--- src/rtl/uart_pkg.sv ---
// Shared UART definitions: transmit FSM states, parity selectors, line levels.
// Latency: n/a (types and constants only).
// Backpressure: n/a.
package uart_pkg;

  typedef enum logic [2:0] {
    IDLE,
    START,
    DATA,
    PARITY,
    STOP
  } tx_state_t;

  localparam logic PAR_EVEN  = 1'b0;
  localparam logic PAR_ODD   = 1'b1;

  localparam logic IDLE_LVL  = 1'b1;
  localparam logic START_LVL = 1'b0;
  localparam logic STOP_LVL  = 1'b1;

  // Parity bit for a frame, given the XOR of its data bits and the parity type.
  function automatic logic parity_bit(input logic data_xor, input logic par_type);
    logic r;
    r = data_xor;
    unique case (par_type)
      PAR_EVEN: r = data_xor;
      PAR_ODD:  r = ~data_xor;
    endcase
    return r;
  endfunction

endpackage

--- src/rtl/uart_tx_baud_counter.sv ---
// Bit-timing counters for the UART transmitter: cycle-in-bit and data-bit index.
// Latency: bit_tick asserts combinationally on the last cycle of each P-cycle bit.
// Backpressure: none; counts whenever cnt_en is high, clears when it drops.
module uart_tx_baud_counter #(
  parameter int PRESCALE_W = 6,
  parameter int BIT_CNT_W  = 4
) (
  input  logic                  clk,
  input  logic                  rst,
  input  logic                  cnt_en,
  input  logic                  bit_en,
  input  logic [PRESCALE_W-1:0] P,
  output logic [PRESCALE_W-1:0] edge_cnt,
  output logic [BIT_CNT_W-1:0]  bit_cnt,
  output logic                  bit_tick
);

  logic [PRESCALE_W-1:0] w_last;

  assign w_last   = P - PRESCALE_W'(1);
  assign bit_tick = cnt_en && (edge_cnt == w_last);

  // Edge counter wraps at each bit boundary; bit counter advances only on data bits.
  always_ff @(posedge clk or negedge rst) begin
    if (!rst) begin
      edge_cnt <= '0;
      bit_cnt  <= '0;
    end else if (!cnt_en) begin
      edge_cnt <= '0;
      bit_cnt  <= '0;
    end else begin
      if (bit_tick) begin
        edge_cnt <= '0;
      end else begin
        edge_cnt <= edge_cnt + PRESCALE_W'(1);
      end
      if (bit_tick && bit_en) begin
        bit_cnt <= bit_cnt + BIT_CNT_W'(1);
      end
    end
  end

endmodule

--- src/rtl/uart_tx.sv ---
// UART transmitter: serialises one byte as start, LSB-first data, optional parity, stop.
// Latency: start bit appears on tx_out the cycle after the accept edge.
// Backpressure: requests are only sampled while busy=0; no queuing while a frame is in flight.
module uart_tx
  import uart_pkg::*;
#(
  parameter int DATA_WIDTH = 8,
  parameter int PRESCALE_W = 6
) (
  input  logic                  clk,
  input  logic                  rst,
  input  logic [DATA_WIDTH-1:0] p_data,
  input  logic                  data_valid,
  input  logic [PRESCALE_W-1:0] prescale,
  input  logic                  par_en,
  input  logic                  par_type,
  output logic                  tx_out,
  output logic                  busy,
  output logic                  done
);

  localparam int BIT_CNT_W = $clog2(DATA_WIDTH + 1);

  tx_state_t             r_state;
  logic [DATA_WIDTH-1:0] r_data;
  logic [DATA_WIDTH-1:0] r_shift;
  logic [PRESCALE_W-1:0] r_prescale;
  logic                  r_par_en;
  logic                  r_par_type;

  logic [PRESCALE_W-1:0] w_p;
  logic [PRESCALE_W-1:0] w_edge_cnt;
  logic [BIT_CNT_W-1:0]  w_bit_cnt;
  logic                  w_cnt_en;
  logic                  w_bit_en;
  logic                  w_bit_tick;
  logic                  w_last_bit;
  logic                  w_parity;

  // Prescale of 0 or 1 cannot give a sensible bit period, so it is raised to 2.
  assign w_p        = (r_prescale < PRESCALE_W'(2)) ? PRESCALE_W'(2) : r_prescale;
  assign w_cnt_en   = (r_state != IDLE);
  assign w_bit_en   = (r_state == DATA);
  assign w_last_bit = (w_bit_cnt == BIT_CNT_W'(DATA_WIDTH - 1));
  assign w_parity   = parity_bit(^r_data, r_par_type);

  uart_tx_baud_counter #(
    .PRESCALE_W (PRESCALE_W),
    .BIT_CNT_W  (BIT_CNT_W)
  ) u_baud (
    .clk      (clk),
    .rst      (rst),
    .cnt_en   (w_cnt_en),
    .bit_en   (w_bit_en),
    .P        (w_p),
    .edge_cnt (w_edge_cnt),
    .bit_cnt  (w_bit_cnt),
    .bit_tick (w_bit_tick)
  );

  // Frame sequencer; tx_out/busy/done are set one cycle ahead so they come straight from flops.
  always_ff @(posedge clk or negedge rst) begin
    if (!rst) begin
      r_state    <= IDLE;
      r_data     <= '0;
      r_shift    <= '0;
      r_prescale <= '0;
      r_par_en   <= 1'b0;
      r_par_type <= 1'b0;
      tx_out     <= IDLE_LVL;
      busy       <= 1'b0;
      done       <= 1'b0;
    end else begin
      done <= 1'b0;
      unique case (r_state)
        IDLE: begin
          tx_out <= IDLE_LVL;
          busy   <= 1'b0;
          if (data_valid) begin
            r_data     <= p_data;
            r_prescale <= prescale;
            r_par_en   <= par_en;
            r_par_type <= par_type;
            r_state    <= START;
            tx_out     <= START_LVL;
            busy       <= 1'b1;
          end
        end
        START: begin
          if (w_bit_tick) begin
            r_state <= DATA;
            tx_out  <= r_data[0];
            r_shift <= r_data >> 1;
          end
        end
        DATA: begin
          if (w_bit_tick) begin
            if (!w_last_bit) begin
              tx_out  <= r_shift[0];
              r_shift <= r_shift >> 1;
            end else if (r_par_en) begin
              r_state <= PARITY;
              tx_out  <= w_parity;
            end else begin
              r_state <= STOP;
              tx_out  <= STOP_LVL;
            end
          end
        end
        PARITY: begin
          if (w_bit_tick) begin
            r_state <= STOP;
            tx_out  <= STOP_LVL;
          end
        end
        STOP: begin
          if (w_bit_tick) begin
            r_state <= IDLE;
            tx_out  <= IDLE_LVL;
            busy    <= 1'b0;
            done    <= 1'b1;
          end
        end
        default: begin
          r_state <= IDLE;
          tx_out  <= IDLE_LVL;
          busy    <= 1'b0;
        end
      endcase
    end
  end

  // The edge counter must never run past the end of a bit.
  a_edge_in_range: assert property (@(posedge clk) disable iff (!rst) w_edge_cnt < w_p);

endmodule

--- config.mk ---
export PLATFORM = asap7
export DESIGN_NAME = uart_tx
export DESIGN_NICKNAME = d
export VERILOG_FILES = /design/src/rtl/uart_pkg.sv /design/src/rtl/uart_tx_baud_counter.sv /design/src/rtl/uart_tx.sv
export SDC_FILE = /design/constraint.sdc
export NUM_CORES = 1
export LEC_CHECK = 0
export BUFFER_PORTS_ARGS = -buffer_cell BUFx2_ASAP7_75t_R
export CAP_MARGIN = 20
export CORE_ASPECT_RATIO = 0.5
export CORE_MARGIN = 0.5
export CORE_UTILIZATION = 30
export CORNER = BC
export DETAILED_ROUTE_END_ITERATION = 7
export PLACE_DENSITY = 0.48
export SYNTH_ARGS = -nofsm -noshare
export SYNTH_HDL_FRONTEND = slang
export SYNTH_SLANG_ARGS = --single-unit
--- constraint.sdc ---
# times in ps, capacitances in fF
create_clock -name clk -period 230 [get_ports clk]
set_input_delay 11.5 -clock clk [delete_from_list [all_inputs] [get_ports clk]]
set_output_delay 11.5 -clock clk [all_outputs]
set_load 1 [all_outputs]
# Yosys cells after proc, flatten, opt, wreduce, memory -nomap -nowiden
# Index checks and enable logic that the tools add are counted.
# W data, S select, Z words.
[word_totals] ff_bits=40 latchBits=0 mem_bits_rw=0 rom_bits=0 output_inout_bits=3 wordCells=76 memories=0
[op_classes] n_addsub=3 n_mul=0 n_div=0 magnitude_cmp=1 eq_ne=15 shift=0 mux=30 bitwise_logic=3 reduce_logical=13
[op_table] cell="$mux W8" n=3
[op_table] cell="$mux W3" n=7
[op_table] cell="$mux W6" n=3
[op_table] cell="$pmux W8 S2" n=1
[op_table] cell="$pmux W3 S5" n=1
[op_table] cell="$mux W1" n=10
[op_table] cell="$ne A2 B2 Y1 const B" n=5
[op_table] cell="$mux W4" n=2
[op_table] cell="$ne A2 B1 Y1 const B" n=4
[op_table] cell="$reduce_xor A8 Y1" n=1
[op_table] cell="$add A6 B1 Y6 const B" n=1
[op_table] cell="$eq A3 B2 Y1 const B" n=2
[op_table] cell="$eq A6 B6 Y1" n=1
[op_table] cell="$lt A6 B2 Y1 const B" n=1
[op_table] cell="$reduce_and A6 Y1" n=1
[op_table] cell="$sub A6 B1 Y6 const B" n=1
[op_table] cell="$add A4 B1 Y4 const B" n=1
[op_table] cell="$eq A4 B3 Y1 const B" n=1
[op_table] cell="$pmux W1 S4" n=1
[op_table] cell="$reduce_and A2 Y1" n=2
[op_table] cell="$reduce_and A4 Y1" n=1
[op_table] cell="$eq A3 B1 Y1 const B" n=1
[op_table] cell="$eq A3 B3 Y1 const B" n=1
[op_table] cell="$logic_not A3 Y1" n=1
[op_table] cell="9 further kinds" n=12

# Depth between registers and ports, before layout
# Gate-level depths: netlist (run 1).
[depth] ltp_word=8 ltp_mapped=9 mapped_depth_nobuf=7

# Hierarchy
# Synthesis (run 1) repeated with hierarchy kept, for this count alone.
[hier_totals] hier_cells=235 hier_area_um2=34.555
[modules_own_cells] module="uart_tx" n_inst=1 cells_per_inst=155 area_per_inst_um2=23.343 seq_area_each_um2=10.993
[modules_own_cells] module="uart_tx_baud_counter" n_inst=1 cells_per_inst=80 area_per_inst_um2=11.212 seq_area_each_um2=3.791

# Least setup slack after synthesis (run 1)
# OpenSTA, ideal clock, no wires.
[synth_path] path_type="reg-to-reg" from="register r_prescale[0]" to="register u_baud.bit_cnt[3]" setup_ps=14.6 arrival_time_ps=234.9 t_required_ps=215.4 path_slack_ps=-19.5 stages_incl_launch_ff=9 synth_period_minus_slack_ps=249.5 cell_sequence="DFFASRHQNx1 -> AND3x1 -> AND3x1 -> XNOR2x2 -> OR4x2 -> NOR2x1 -> BUFx4f -> AND5x1 -> AO21x2"
[synth_between] elab_chain_len=7
[synth_rtl] item="from (decl)" line="uart_tx.sv:27" source="logic [PRESCALE_W-1:0] r_prescale;"
[synth_rtl] item="from (signal assigned)" line="uart_tx.sv:81" source="r_prescale <= prescale;"
[synth_rtl] item="$lt A6 B2 Y1" line="uart_tx.sv:41" source="assign w_p = (r_prescale < PRESCALE_W'(2)) ? PRESCALE_W'(2) : r_prescale;"
[synth_rtl] item="$mux W6 (*)" line="uart_tx.sv:41"
[synth_rtl] item="$sub A6 B1 Y6 (*)" line="uart_tx_baud_counter.sv:20" source="assign w_last = P - PRESCALE_W'(1);"
[synth_rtl] item="$eq A6 B6 Y1 (*)" line="uart_tx_baud_counter.sv:21" source="assign bit_tick = cnt_en && (edge_cnt == w_last);"
[synth_rtl] item="$logic_and A1 B1 Y1 (*)" line="uart_tx_baud_counter.sv:21"
[synth_rtl] item="$logic_and A1 B1 Y1 (*)" line="uart_tx_baud_counter.sv:37" source="if (bit_tick && bit_en) begin"
[synth_rtl] item="$ne A2 B2 Y1 (no source line) (*)"
[synth_rtl] item="to (signal assigned)" line="uart_tx_baud_counter.sv:38" source="bit_cnt <= bit_cnt + BIT_CNT_W'(1);"
[synth_rtl] item="to (decl)" line="uart_tx_baud_counter.sv:14" source="output logic [BIT_CNT_W-1:0] bit_cnt,"
# Every way passes the cells marked *; elsewhere a longest branch is shown, timed or not.
# A chain may end at the register's enable or synchronous reset.

# Worst setup path after layout (run 1)
[layout_path] from="register r_prescale[3]" to="register tx_out"
[layout_between] elab_chain_len=7 word_cells_on_any_way=9 cone_classes="add/sub (1); order compare (1); eq/ne (4); mux (1); reduce/logical (2)"
[layout_rtl] item="$lt A6 B2 Y1" line="uart_tx.sv:41"
[layout_rtl] item="$mux W6 (*)" line="uart_tx.sv:41"
[layout_rtl] item="$sub A6 B1 Y6 (*)" line="uart_tx_baud_counter.sv:20"
[layout_rtl] item="$eq A6 B6 Y1 (*)" line="uart_tx_baud_counter.sv:21"
[layout_rtl] item="$logic_and A1 B1 Y1 (*)" line="uart_tx_baud_counter.sv:21"
[layout_rtl] item="$ne A2 B2 Y1 (no source line) or $ne A2 B1 Y1 (tied branches)"
[layout_rtl] item="$reduce_and A3 Y1 (no source line) (*)"
[layout_rtl] item="to (signal assigned)" line="uart_tx.sv:92" source="tx_out <= r_data[0];"
[layout_rtl] item="to (signal assigned)" line="uart_tx.sv:99" source="tx_out <= r_shift[0];"
[layout_rtl] item="to (signal assigned)" line="uart_tx.sv:103" source="tx_out <= w_parity;"
[layout_rtl] item="to (decl)" line="uart_tx.sv:17" source="output logic tx_out,"
# Marks and branches as above.

==> impl_metrics.env, run 1 <==
export IMPL_vias=2515
export IMPL_timing_fmax_mhz=4170
export IMPL_core_um2=108
export IMPL_area_delta_synth_final_pct=33.1
export IMPL_r2r_slack_ps=-10
export IMPL_setup_worst_path_start="r_prescale[3]$_DFFE_PN0P_"
export IMPL_fillers=531
export IMPL_min_path_type="in2async"
export IMPL_startpoint_type="flip-flop"
export IMPL_cts_sinks=39
export IMPL_drt_iter0_markers=47
export IMPL_cts_made_buffers=5
export IMPL_ys_top_cells_by_count="DFFASRHQNx1, AO21x1, INVx1, NOR2x1, AND3x1"
export IMPL_dpl_cell_count=362
export IMPL_htreeDepth=2
export IMPL_timing_hold_ws_ps=1.32
export IMPL_yosysSeqAreaShare_pct=44.5
export IMPL_globalplace_congestion=0.539
export IMPL_synth_area_leaders="DFFASRHQNx1, AO21x1, NOR2x1, XNOR2x2, AND3x1"
export IMPL_fin_area_um2=44.2
export IMPL_power_leakage_nw=28.1
export IMPL_n_antenna_cell=0
export IMPL_rows=27
export IMPL_setup_viol=17
export IMPL_wl_per_cell_um=1.60
export IMPL_worstPathRequired_ps=268
export IMPL_violations="negative setup slack"
export IMPL_async_flop_share_pct=100
export IMPL_synth_area_um2=33.2
export IMPL_die_x_um=15.9
export IMPL_ys_ff_latch=39
export IMPL_slew_headroom_pct=58.1
export IMPL_grt_pass1_vias=2384
export IMPL_ios=22
export IMPL_timing_rr_end="tx_out$_DFFE_PN1P_"
export IMPL_grt_pass1_wl_mm=1.09
export IMPL_first_pass_iters=2
export IMPL_cp_max_fo=6
export IMPL_status="finished with violations"
export IMPL_yosysMostFrequentCell="DFFASRHQNx1"
export IMPL_fin_nets=372
export IMPL_dp_hpwl_um=458
export IMPL_layout_setup_ws_ps=-9.55
export IMPL_drcViolationCount=0
export IMPL_synth_top_area_cell="DFFASRHQNx1"
export IMPL_initial_core_util_pct=30.8
export IMPL_worst_clock_skew_ps=2.57
export IMPL_max_cap_violations=0
export IMPL_tightest_slew_ps=134
export IMPL_wl_m4_um=33
export IMPL_die_area_um2=134
export IMPL_track_usage_pct=6.56
export IMPL_ir_drop_mv=3.89
export IMPL_stdcell_count=408
export IMPL_cts_root_buf="BUFx4"
export IMPL_cts_tree="built"
export IMPL_drive_gt1_share_pct=39.8
export IMPL_hold_viol_final=0
export IMPL_grt_max_degree=40
export IMPL_ant_nets=0
export IMPL_finalCritPeriodShare_pct=104
export IMPL_worstPathArrival_ps=278
export IMPL_die_h_um=8.44
export IMPL_cp_end_kind="flip-flop"
export IMPL_endpoint="tx_out$_DFFE_PN1P_"
export IMPL_gr_total_overflow=0
export IMPL_clk_pin_slew_ps=19
export IMPL_port_buffers=21
export IMPL_synth_cell_type_count=34
export IMPL_worstReg2RegStart="r_prescale[3]$_DFFE_PN0P_"
export IMPL_fin_crit_ps=240
export IMPL_routed_via_density=6.16
export IMPL_cts_path_max_buffers=2
export IMPL_p_per_area_nw_per_um2=9060
export IMPL_reg2reg_depth=8
export IMPL_wl_um=653
export IMPL_rsz0062_at_grt="yes"
export IMPL_clock_latency_ps=42
export IMPL_synth_top_flop_cell="DFFASRHQNx1"
export IMPL_synth_top_cell_area_share_pct=44.5
export IMPL_dpl_cell_area_um2=39.8
export IMPL_syn_avg_cell_area_um2=0.144
export IMPL_wl_m2_um=283
export IMPL_synth_cells=230
export IMPL_final_max_slew_violation_count=0
export IMPL_criticalPathCategory="reg2reg"
export IMPL_wl_m3_um=322
export IMPL_synth_warnings=1
[layout by cell type (no fill, tap or decap), types with 2 or more instances in the layout]
master       instances
BUFx2               54
DFFASRHQNx1         39
TIEHIx1             39
BUFx3               28
AO21x1              27
INVx1               22
NOR2x1              21
AND3x1              15
NAND2x1             14
XNOR2x2             11
OA21x2              11
AND2x2               7
AND4x1               7
AOI21x1              5
OR3x1                5
OAI21x1              5
BUFx4                5
BUFx6f               5
OR5x1                3
XOR2x2               3
AND5x1               2
OR4x2                2
OA211x2              2
AO32x1               2
[kinds of logic (layout without fill, tap and decap cells)]
group / Yosys count / after routing / share of synthesized area (%)
and+or+nand+nor: 85 / 85 / 24.1
AOI/OAI and AO/OA: 57 / 57 / 17.4
DFF: 39 / 39 / 44.5
buffers and inverters: 32 / 118 / 6.01
xor gates and xnor gates: 16 / 16 / 7.81
other: 1 / 39 / 0.132
[report_power, final]
| group | internal [mW] | switching [mW] | leakage (nW) |
|---|---|---|---|
| clock | 0.103 | 0.0899 | 0.810 |
| sequential | 0.177 | 0 | 4.48 |
| combinational | 0.0146 | 0.0161 | 22.8 |
[sequential cells by signal, summed over array words and instances, names as in the netlist, 3 cells and up]
signal and flops:
u_baud.bit_cnt 4, r_data 8, r_prescale 6, u_baud.edge_cnt 6
r_shift 7, r_state 3
[how the worst min path moves through the flow]
stage,from,to,slack (ps),cells after the start
global placement,p_data[4],r_data[4]$_DFFE_PN0P_,26,2
finish,rst,r_shift[2]$_DFFE_PN0P_,1,2
detailed placement,prescale[1],r_prescale[1]$_DFFE_PN0P_,26,2
CTS,p_data[4],r_data[4]$_DFFE_PN0P_,2,4
floorplan,rst,tx_out$_DFFE_PN1P_,-14,0
global route,p_data[5],r_data[5]$_DFFE_PN0P_,1,4
[critical path: stages (launching register included)]
cell and delay (ps):
DFFASRHQNx1 44, BUFx3 18, AND5x1 31, NOR2x1 11, XNOR2x1 16, OR4x2 40, OR2x6 24, AO32x1 23
OA33x2 25
[through the flow]
step	util (%)	setup slack, ps	power [mW]	setup TNS [ps]
after floorplan	-	-12.2	0.188	-84.5
after global placement	36.9	-10.7	0.201	-92.7
after detailed placement	36.9	-14.7	0.201	-146
after CTS	40.9	-7.88	0.407	-60.6
after global routing	41.0	-14.9	0.415	-193
final	41.0	-9.55	0.401	-82.7
[metal layers]
layer  GRT usage (%)  vias up  share of wire [%]
M1                 -      991                  -
M2              15.7     1418                 43
M3              12.7       86                 49
M4              1.85       20                5.1
M5              1.61        0                2.0
M6                 0        0                  0
M7                 0        -                  0
[final cells by class]
cell class                 instances  area, µm²  share of cell area, %
multi-input combinational        158       17.0                   38.4
sequential                        39       14.8                   33.4
timing repair buffer              88       7.23                   16.4
tie                               39       1.71                   3.86
tap                               54       1.57                   3.56
inverter                          22      0.962                   2.18
clock buffer                       7      0.919                   2.08
clock inverter                     1     0.0729                  0.165
[what timing repair did]
action / in CTS / in global routing
pin swaps: 10 / 3
setup buffers: 4 / 0
endpoints found under the hold margin: 55 / 0
cloned: 1 / 0
setup endpoints to repair: 18 / 19
gates resized for setup: 8 / 2
hold buffers: 33 / 0
No activity file was read; power rests on OpenSTA's default activity.
==> run 2: changes to the inputs <==
Settings changed: SYNTH_HIERARCHICAL set to 1, SYNTH_MINIMUM_KEEP_SIZE set to 0.
==> impl_metrics.env, run 2 <==
export IMPL_rows=27
export IMPL_die_area_um2=139
export IMPL_drive_gt1_share_pct=45.2
export IMPL_final_common_cell="BUFx2"
export IMPL_cpPeakStageDelay_ps=45
export IMPL_seq_area_um2=14.8
export IMPL_finalCritPeriodShare_pct=117
export IMPL_timing_rr_end="r_state[0]$_DFFE_PN0P_"
export IMPL_cts_made_buffers=5
export IMPL_tightest_slew_ps=91.5
export IMPL_layout_setup_ws_ps=-38.6
export IMPL_cts_sinks=39
export IMPL_ir_drop_mv=2.53
export IMPL_crit_buf_inv=1
export IMPL_criticalPathCategory="reg2reg"
export IMPL_wl_um=645
export IMPL_cts_root_buf="BUFx4"
export IMPL_fin_nets=383
export IMPL_core_um2=110
export IMPL_timing_fmax_mhz=3720
export IMPL_ios=22
export IMPL_tns_ps=-485
export IMPL_p_per_area_nw_per_um2=8880
export IMPL_syn_avg_cell_area_um2=0.147
export IMPL_r2r_slack_ps=-39
export IMPL_top_regs="r_data (8), r_shift (7)"
export IMPL_violations="negative setup slack"
export IMPL_ant_nets=0
export IMPL_rsz0062_at_grt="yes"
export IMPL_port_buffers=21
export IMPL_synth_area_um2=34.5
export IMPL_stdcell_count=419
export IMPL_dpl_cell_area_um2=41.7
export IMPL_hp_start="data_valid"
export IMPL_grt_pass1_vias=2451
export IMPL_first_pass_iters=3
export IMPL_most_common_layout_cells="BUFx2, DFFASRHQNx1, TIEHIx1, BUFx3, AO21x1"
export IMPL_slew_headroom_pct=71.4
export IMPL_clk_pin_slew_ps=18
export IMPL_cts_path_max_buffers=2
export IMPL_hold_end="busy$_DFFE_PN0P_"
export IMPL_worstReg2RegStart="r_prescale[4]$_DFFE_PN0P_"
export IMPL_dp_hpwl_um=482
export IMPL_fin_area_um2=45.6
export IMPL_die_h_um=8.58
export IMPL_hold_viol_final=0
export IMPL_fin_crit_ps=269
export IMPL_htreeDepth=2
export IMPL_worstPathArrival_ps=298
export IMPL_top_register="r_data"
export IMPL_final_max_slew_violation_count=0
export IMPL_largest_reg_flops=8
export IMPL_cp_max_fo=4
export IMPL_startpoint_type="flip-flop"
export IMPL_track_usage_pct=6.03
export IMPL_dp_slack_ps=-35.5
export IMPL_reg2reg_depth=9
export IMPL_grt_max_degree=33
export IMPL_fillers=550
export IMPL_cp_end_kind="flip-flop"
export IMPL_status="finished with violations"
export IMPL_drcViolationCount=0
export IMPL_clock_latency_ps=42
export IMPL_setup_viol=23
export IMPL_worstPathRequired_ps=260
export IMPL_initial_core_util_pct=31.3
export IMPL_gr_total_overflow=0
export IMPL_grt_pass1_wl_mm=1.09
export IMPL_die_x_um=16.2
export IMPL_dpl_cell_count=372
export IMPL_hold_path_depth=3
export IMPL_drt_iter0_markers=49
export IMPL_routed_via_density=6.08
export IMPL_fin_util_pct=41.4
export IMPL_wl_per_cell_um=1.54
export IMPL_multi_input_area_um2=17.9
export IMPL_n_antenna_cell=0
export IMPL_synth_warnings=33
export IMPL_globalplace_congestion=0.553
export IMPL_finalPower_uw=405
export IMPL_worst_clock_skew_ps=2.39
export IMPL_cts_tree="built"
export IMPL_min_path_type="in2reg"
export IMPL_timing_hold_ws_ps=2.68
export IMPL_max_cap_violations=0
export IMPL_cp_slowest_cell="DFFASRHQNx1"
export IMPL_vias=2549
export IMPL_path_cells="AND4x1 -> OR2x2 -> OR4x2 -> XNOR2x1 -> AO211x2 -> AND4x2 -> BUFx3 -> OA222x2 -> OA21x2"
export IMPL_synth_cells=234
export IMPL_area_delta_synth_final_pct=32.2
export IMPL_crit_family="simple AND/OR/NAND/NOR gates"
export IMPL_power_leakage_nw=28.8
run 2: repair_timing:
action,CTS,global route
resized for setup,1,0
endpoints found under the hold margin,43,0
setup buffers,1,2
pin swaps,5,4
cloned,0,0
hold buffers,37,0
setup endpoints to repair,23,23
run 2: how the worst max path moves through the flow:
| stage | from | endpoint | slack (ps) | cells after the start |
|---|---|---|---|---|
| 3_3_place_gp | r_prescale[4]$_DFFE_PN0P_ | r_state[1]$_DFFE_PN0P_ | -33 | 10 |
| 5_1_grt | r_prescale[4]$_DFFE_PN0P_ | r_state[0]$_DFFE_PN0P_ | -44 | 9 |
| 3_5_place_dp | r_prescale[4]$_DFFE_PN0P_ | r_state[0]$_DFFE_PN0P_ | -35 | 9 |
| 4_1_cts | r_prescale[4]$_DFFE_PN0P_ | r_state[0]$_DFFE_PN0P_ | -39 | 9 |
| 6_report | r_prescale[4]$_DFFE_PN0P_ | r_state[0]$_DFFE_PN0P_ | -39 | 9 |
| 2_1_floorplan | r_prescale[5]$_DFFE_PN0P_ | r_state[1]$_DFFE_PN0P_ | -56 | 10 |
run 2: cell type report:
class / count / area share, %
clock inverter: 1 / 0.160
timing repair buffer: 93 / 16.4
clock buffer: 7 / 2.01
sequential: 39 / 32.4
tap: 54 / 3.45
multi-input combinational: 161 / 39.3
tie: 39 / 3.74
inverter: 25 / 2.59
run 2: tightest hold or removal path: stages:
cell    delay, ps
BUFx2          13
OR2x2          16
AO32x1         18
run 2: metal layers:
layer | wire length [µm] | GRT usage (%) | up-vias | share of wire [%]
M3 | 309 | 11.3 | 79 | 48
M5 | 15 | 1.49 | 0 | 2.3
M6 | 0 | 0 | 0 | 0
M7 | 0 | 0 | - | 0
M1 | - | - | 1023 | -
M4 | 28 | 1.67 | 22 | 4.3
M2 | 292 | 14.9 | 1425 | 45
run 2: report_power, final:
group / leakage (nW) / internal (mW) / switching [mW]
Clock: 0.810 / 0.103 / 0.0908
Sequential: 4.51 / 0.179 / 0
Combinational: 23.5 / 0.0161 / 0.0164
Total: 28.8 / 0.298 / 0.107
==> run 3: changes to the inputs <==
Settings changed: SETUP_SLACK_MARGIN set to 40.0.
Clock period 230 ps to 215 ps, I/O delays scaled along.
==> impl_metrics.env, run 3 (synthesis gave the netlist of run 2 again) <==
export IMPL_p_per_area_nw_per_um2=8480
export IMPL_hold_viol_final=0
export IMPL_globalplace_congestion=0.548
export IMPL_drive_gt1_share_pct=46.5
export IMPL_stdcell_count=426
export IMPL_drt_iter0_markers=29
export IMPL_fin_crit_ps=267
export IMPL_tightest_slew_ps=89.7
export IMPL_setup_viol=23
export IMPL_most_common_layout_cells="BUFx2, DFFASRHQNx1, TIEHIx1, BUFx3, AO21x1"
export IMPL_port_buffers=21
export IMPL_dpl_cell_area_um2=42.4
export IMPL_timing_rr_end="r_state[1]$_DFFE_PN0P_"
export IMPL_wl_um=649
export IMPL_worstPathRequired_ps=244
export IMPL_n_antenna_cell=0
export IMPL_first_pass_iters=4
export IMPL_worst_clock_skew_ps=2.78
export IMPL_vias=2562
export IMPL_tns_ps=-960
export IMPL_worstPathArrival_ps=296
export IMPL_final_common_cell="BUFx2"
export IMPL_die_x_um=16.2
export IMPL_status="finished with violations"
export IMPL_routed_via_density=6.01
export IMPL_reg2reg_depth=10
export IMPL_dp_hpwl_um=482
export IMPL_clk_pin_slew_ps=19
export IMPL_setup_worst_path_start="r_prescale[5]$_DFFE_PN0P_"
export IMPL_layout_setup_ws_ps=-51.8
export IMPL_worstReg2RegStart="r_prescale[5]$_DFFE_PN0P_"
export IMPL_gr_total_overflow=0
export IMPL_grt_pass1_wl_mm=1.13
export IMPL_top_regs="r_data (8), r_shift (7)"
export IMPL_track_usage_pct=6.23
export IMPL_cts_sinks=39
export IMPL_rows=27
export IMPL_clock_latency_ps=43
export IMPL_grt_max_degree=33
export IMPL_fin_nets=390
export IMPL_cp_max_fo=4
export IMPL_seq_power_share_pct=49.0
export IMPL_area_delta_synth_final_pct=33.5
export IMPL_core_um2=110
export IMPL_finalCritPeriodShare_pct=124
export IMPL_intPower_uw=275
export IMPL_dp_slack_ps=-49.6
export IMPL_startpoint_type="flip-flop"
export IMPL_ir_drop_mv=2.75
export IMPL_cts_root_buf="BUFx4"
export IMPL_ios=22
export IMPL_final_max_slew_violation_count=0
export IMPL_largest_reg_flops=8
export IMPL_cp_end_kind="flip-flop"
export IMPL_ant_nets=0
export IMPL_criticalPathCategory="reg2reg"
export IMPL_cts_made_buffers=5
export IMPL_endpoint="r_state[1]$_DFFE_PN0P_"
export IMPL_netSwitchingPower_uw=115
export IMPL_clkPwrFrac_pct=42.1
export IMPL_drcViolationCount=0
export IMPL_top_register="r_data"
export IMPL_power_leakage_nw=29.7
export IMPL_max_cap_violations=0
export IMPL_fillers=542
export IMPL_min_path_type="in2reg"
export IMPL_timing_fmax_mhz=3750
export IMPL_cts_path_max_buffers=2
export IMPL_rsz0062_at_grt="yes"
export IMPL_switching_share_pct=29.6
export IMPL_dpl_cell_count=379
export IMPL_grt_pass1_vias=2563
export IMPL_htreeDepth=2
export IMPL_power_frac_comb_pct=8.9
export IMPL_slew_headroom_pct=72.0
export IMPL_fin_area_um2=46.1
export IMPL_die_h_um=8.58
export IMPL_cts_tree="built"
export IMPL_wl_per_cell_um=1.52
export IMPL_initial_core_util_pct=31.3
export IMPL_r2r_slack_ps=-52
export IMPL_die_area_um2=139
export IMPL_violations="negative setup slack"
==> run 3: how the worst min path moves through the flow <==
stage                      from                        end  slack (ps)  depth (start not counted)
floorplan                   rst         tx_out$_DFFE_PN1P_         -15                          0
global placement      p_data[5]      r_data[5]$_DFFE_PN0P_          26                          2
CTS                 prescale[2]  r_prescale[2]$_DFFE_PN0P_           2                          4
finish               data_valid           busy$_DFFE_PN0P_           2                          3
global route        prescale[3]  r_prescale[3]$_DFFE_PN0P_         0.4                          4
detailed placement  prescale[0]  r_prescale[0]$_DFFE_PN0P_          26                          2
==> run 3: worst max-delay path, cell delays in order, from the launching register on <==
cell,delay [ps]
DFFASRHQNx1,44
AND4x1,27
OR2x2,21
OR4x2,18
AND4x2,29
AO211x2,19
AND4x2,30
NAND2x2,9
OR3x1,22
OA211x2,28
INVx2,5
==> run 3: layer usage <==
metal	wire [µm]	vias to the layer above	global-route usage, %	part of all wire [%]
M1	-	1037	-	-
M2	287	1414	15.2	44
M3	313	91	11.9	48
M4	35	20	1.84	5.4
M5	12	0	1.34	1.8
M6	0	0	0	0
M7	0	-	0	0
==> run 3: power by group through the flow <==
stage,logic (mW),registers [mW],clock network [mW]
floorplan,0.00624,0.197,0
global placement,0.0200,0.197,0
detailed placement,0.0201,0.197,0
CTS,0.0349,0.191,0.169
global route,0.0373,0.191,0.175
finish,0.0348,0.191,0.165
==> run 3: final cells by class <==
type	count	area [µm²]	share of cell area (%)
Sequential cell	39	14.8	32.1
Inverter	25	1.18	2.56
Clock buffer	6	0.583	1.27
Clock inverter	2	0.146	0.316
Tie cell	39	1.71	3.70
Tap cell	54	1.57	3.42
Multi-Input combinational cell	161	17.9	38.9
Timing Repair Buffer	100	8.16	17.7
==> run 3: per-stage QoR <==
step           utilization, %  hold slack, ps  total power, mW
5_1_grt                  41.8           0.411            0.404
3_5_place_dp             38.5            25.7            0.217
6_report                 41.8            2.24            0.391
3_3_place_gp             38.5            25.7            0.217
4_1_cts                  41.8            1.61            0.395
2_1_floorplan               -           -15.0            0.203
==> run 3: timing repair <==
action | CTS | global route
endpoints found under the setup margin | 23 | 24
gates resized for setup | 1 | 1
pin swaps | 9 | 3
cloned | 0 | 0
hold buffers | 37 | 0
hold endpoints to repair | 42 | 0
setup buffers | 2 | 0
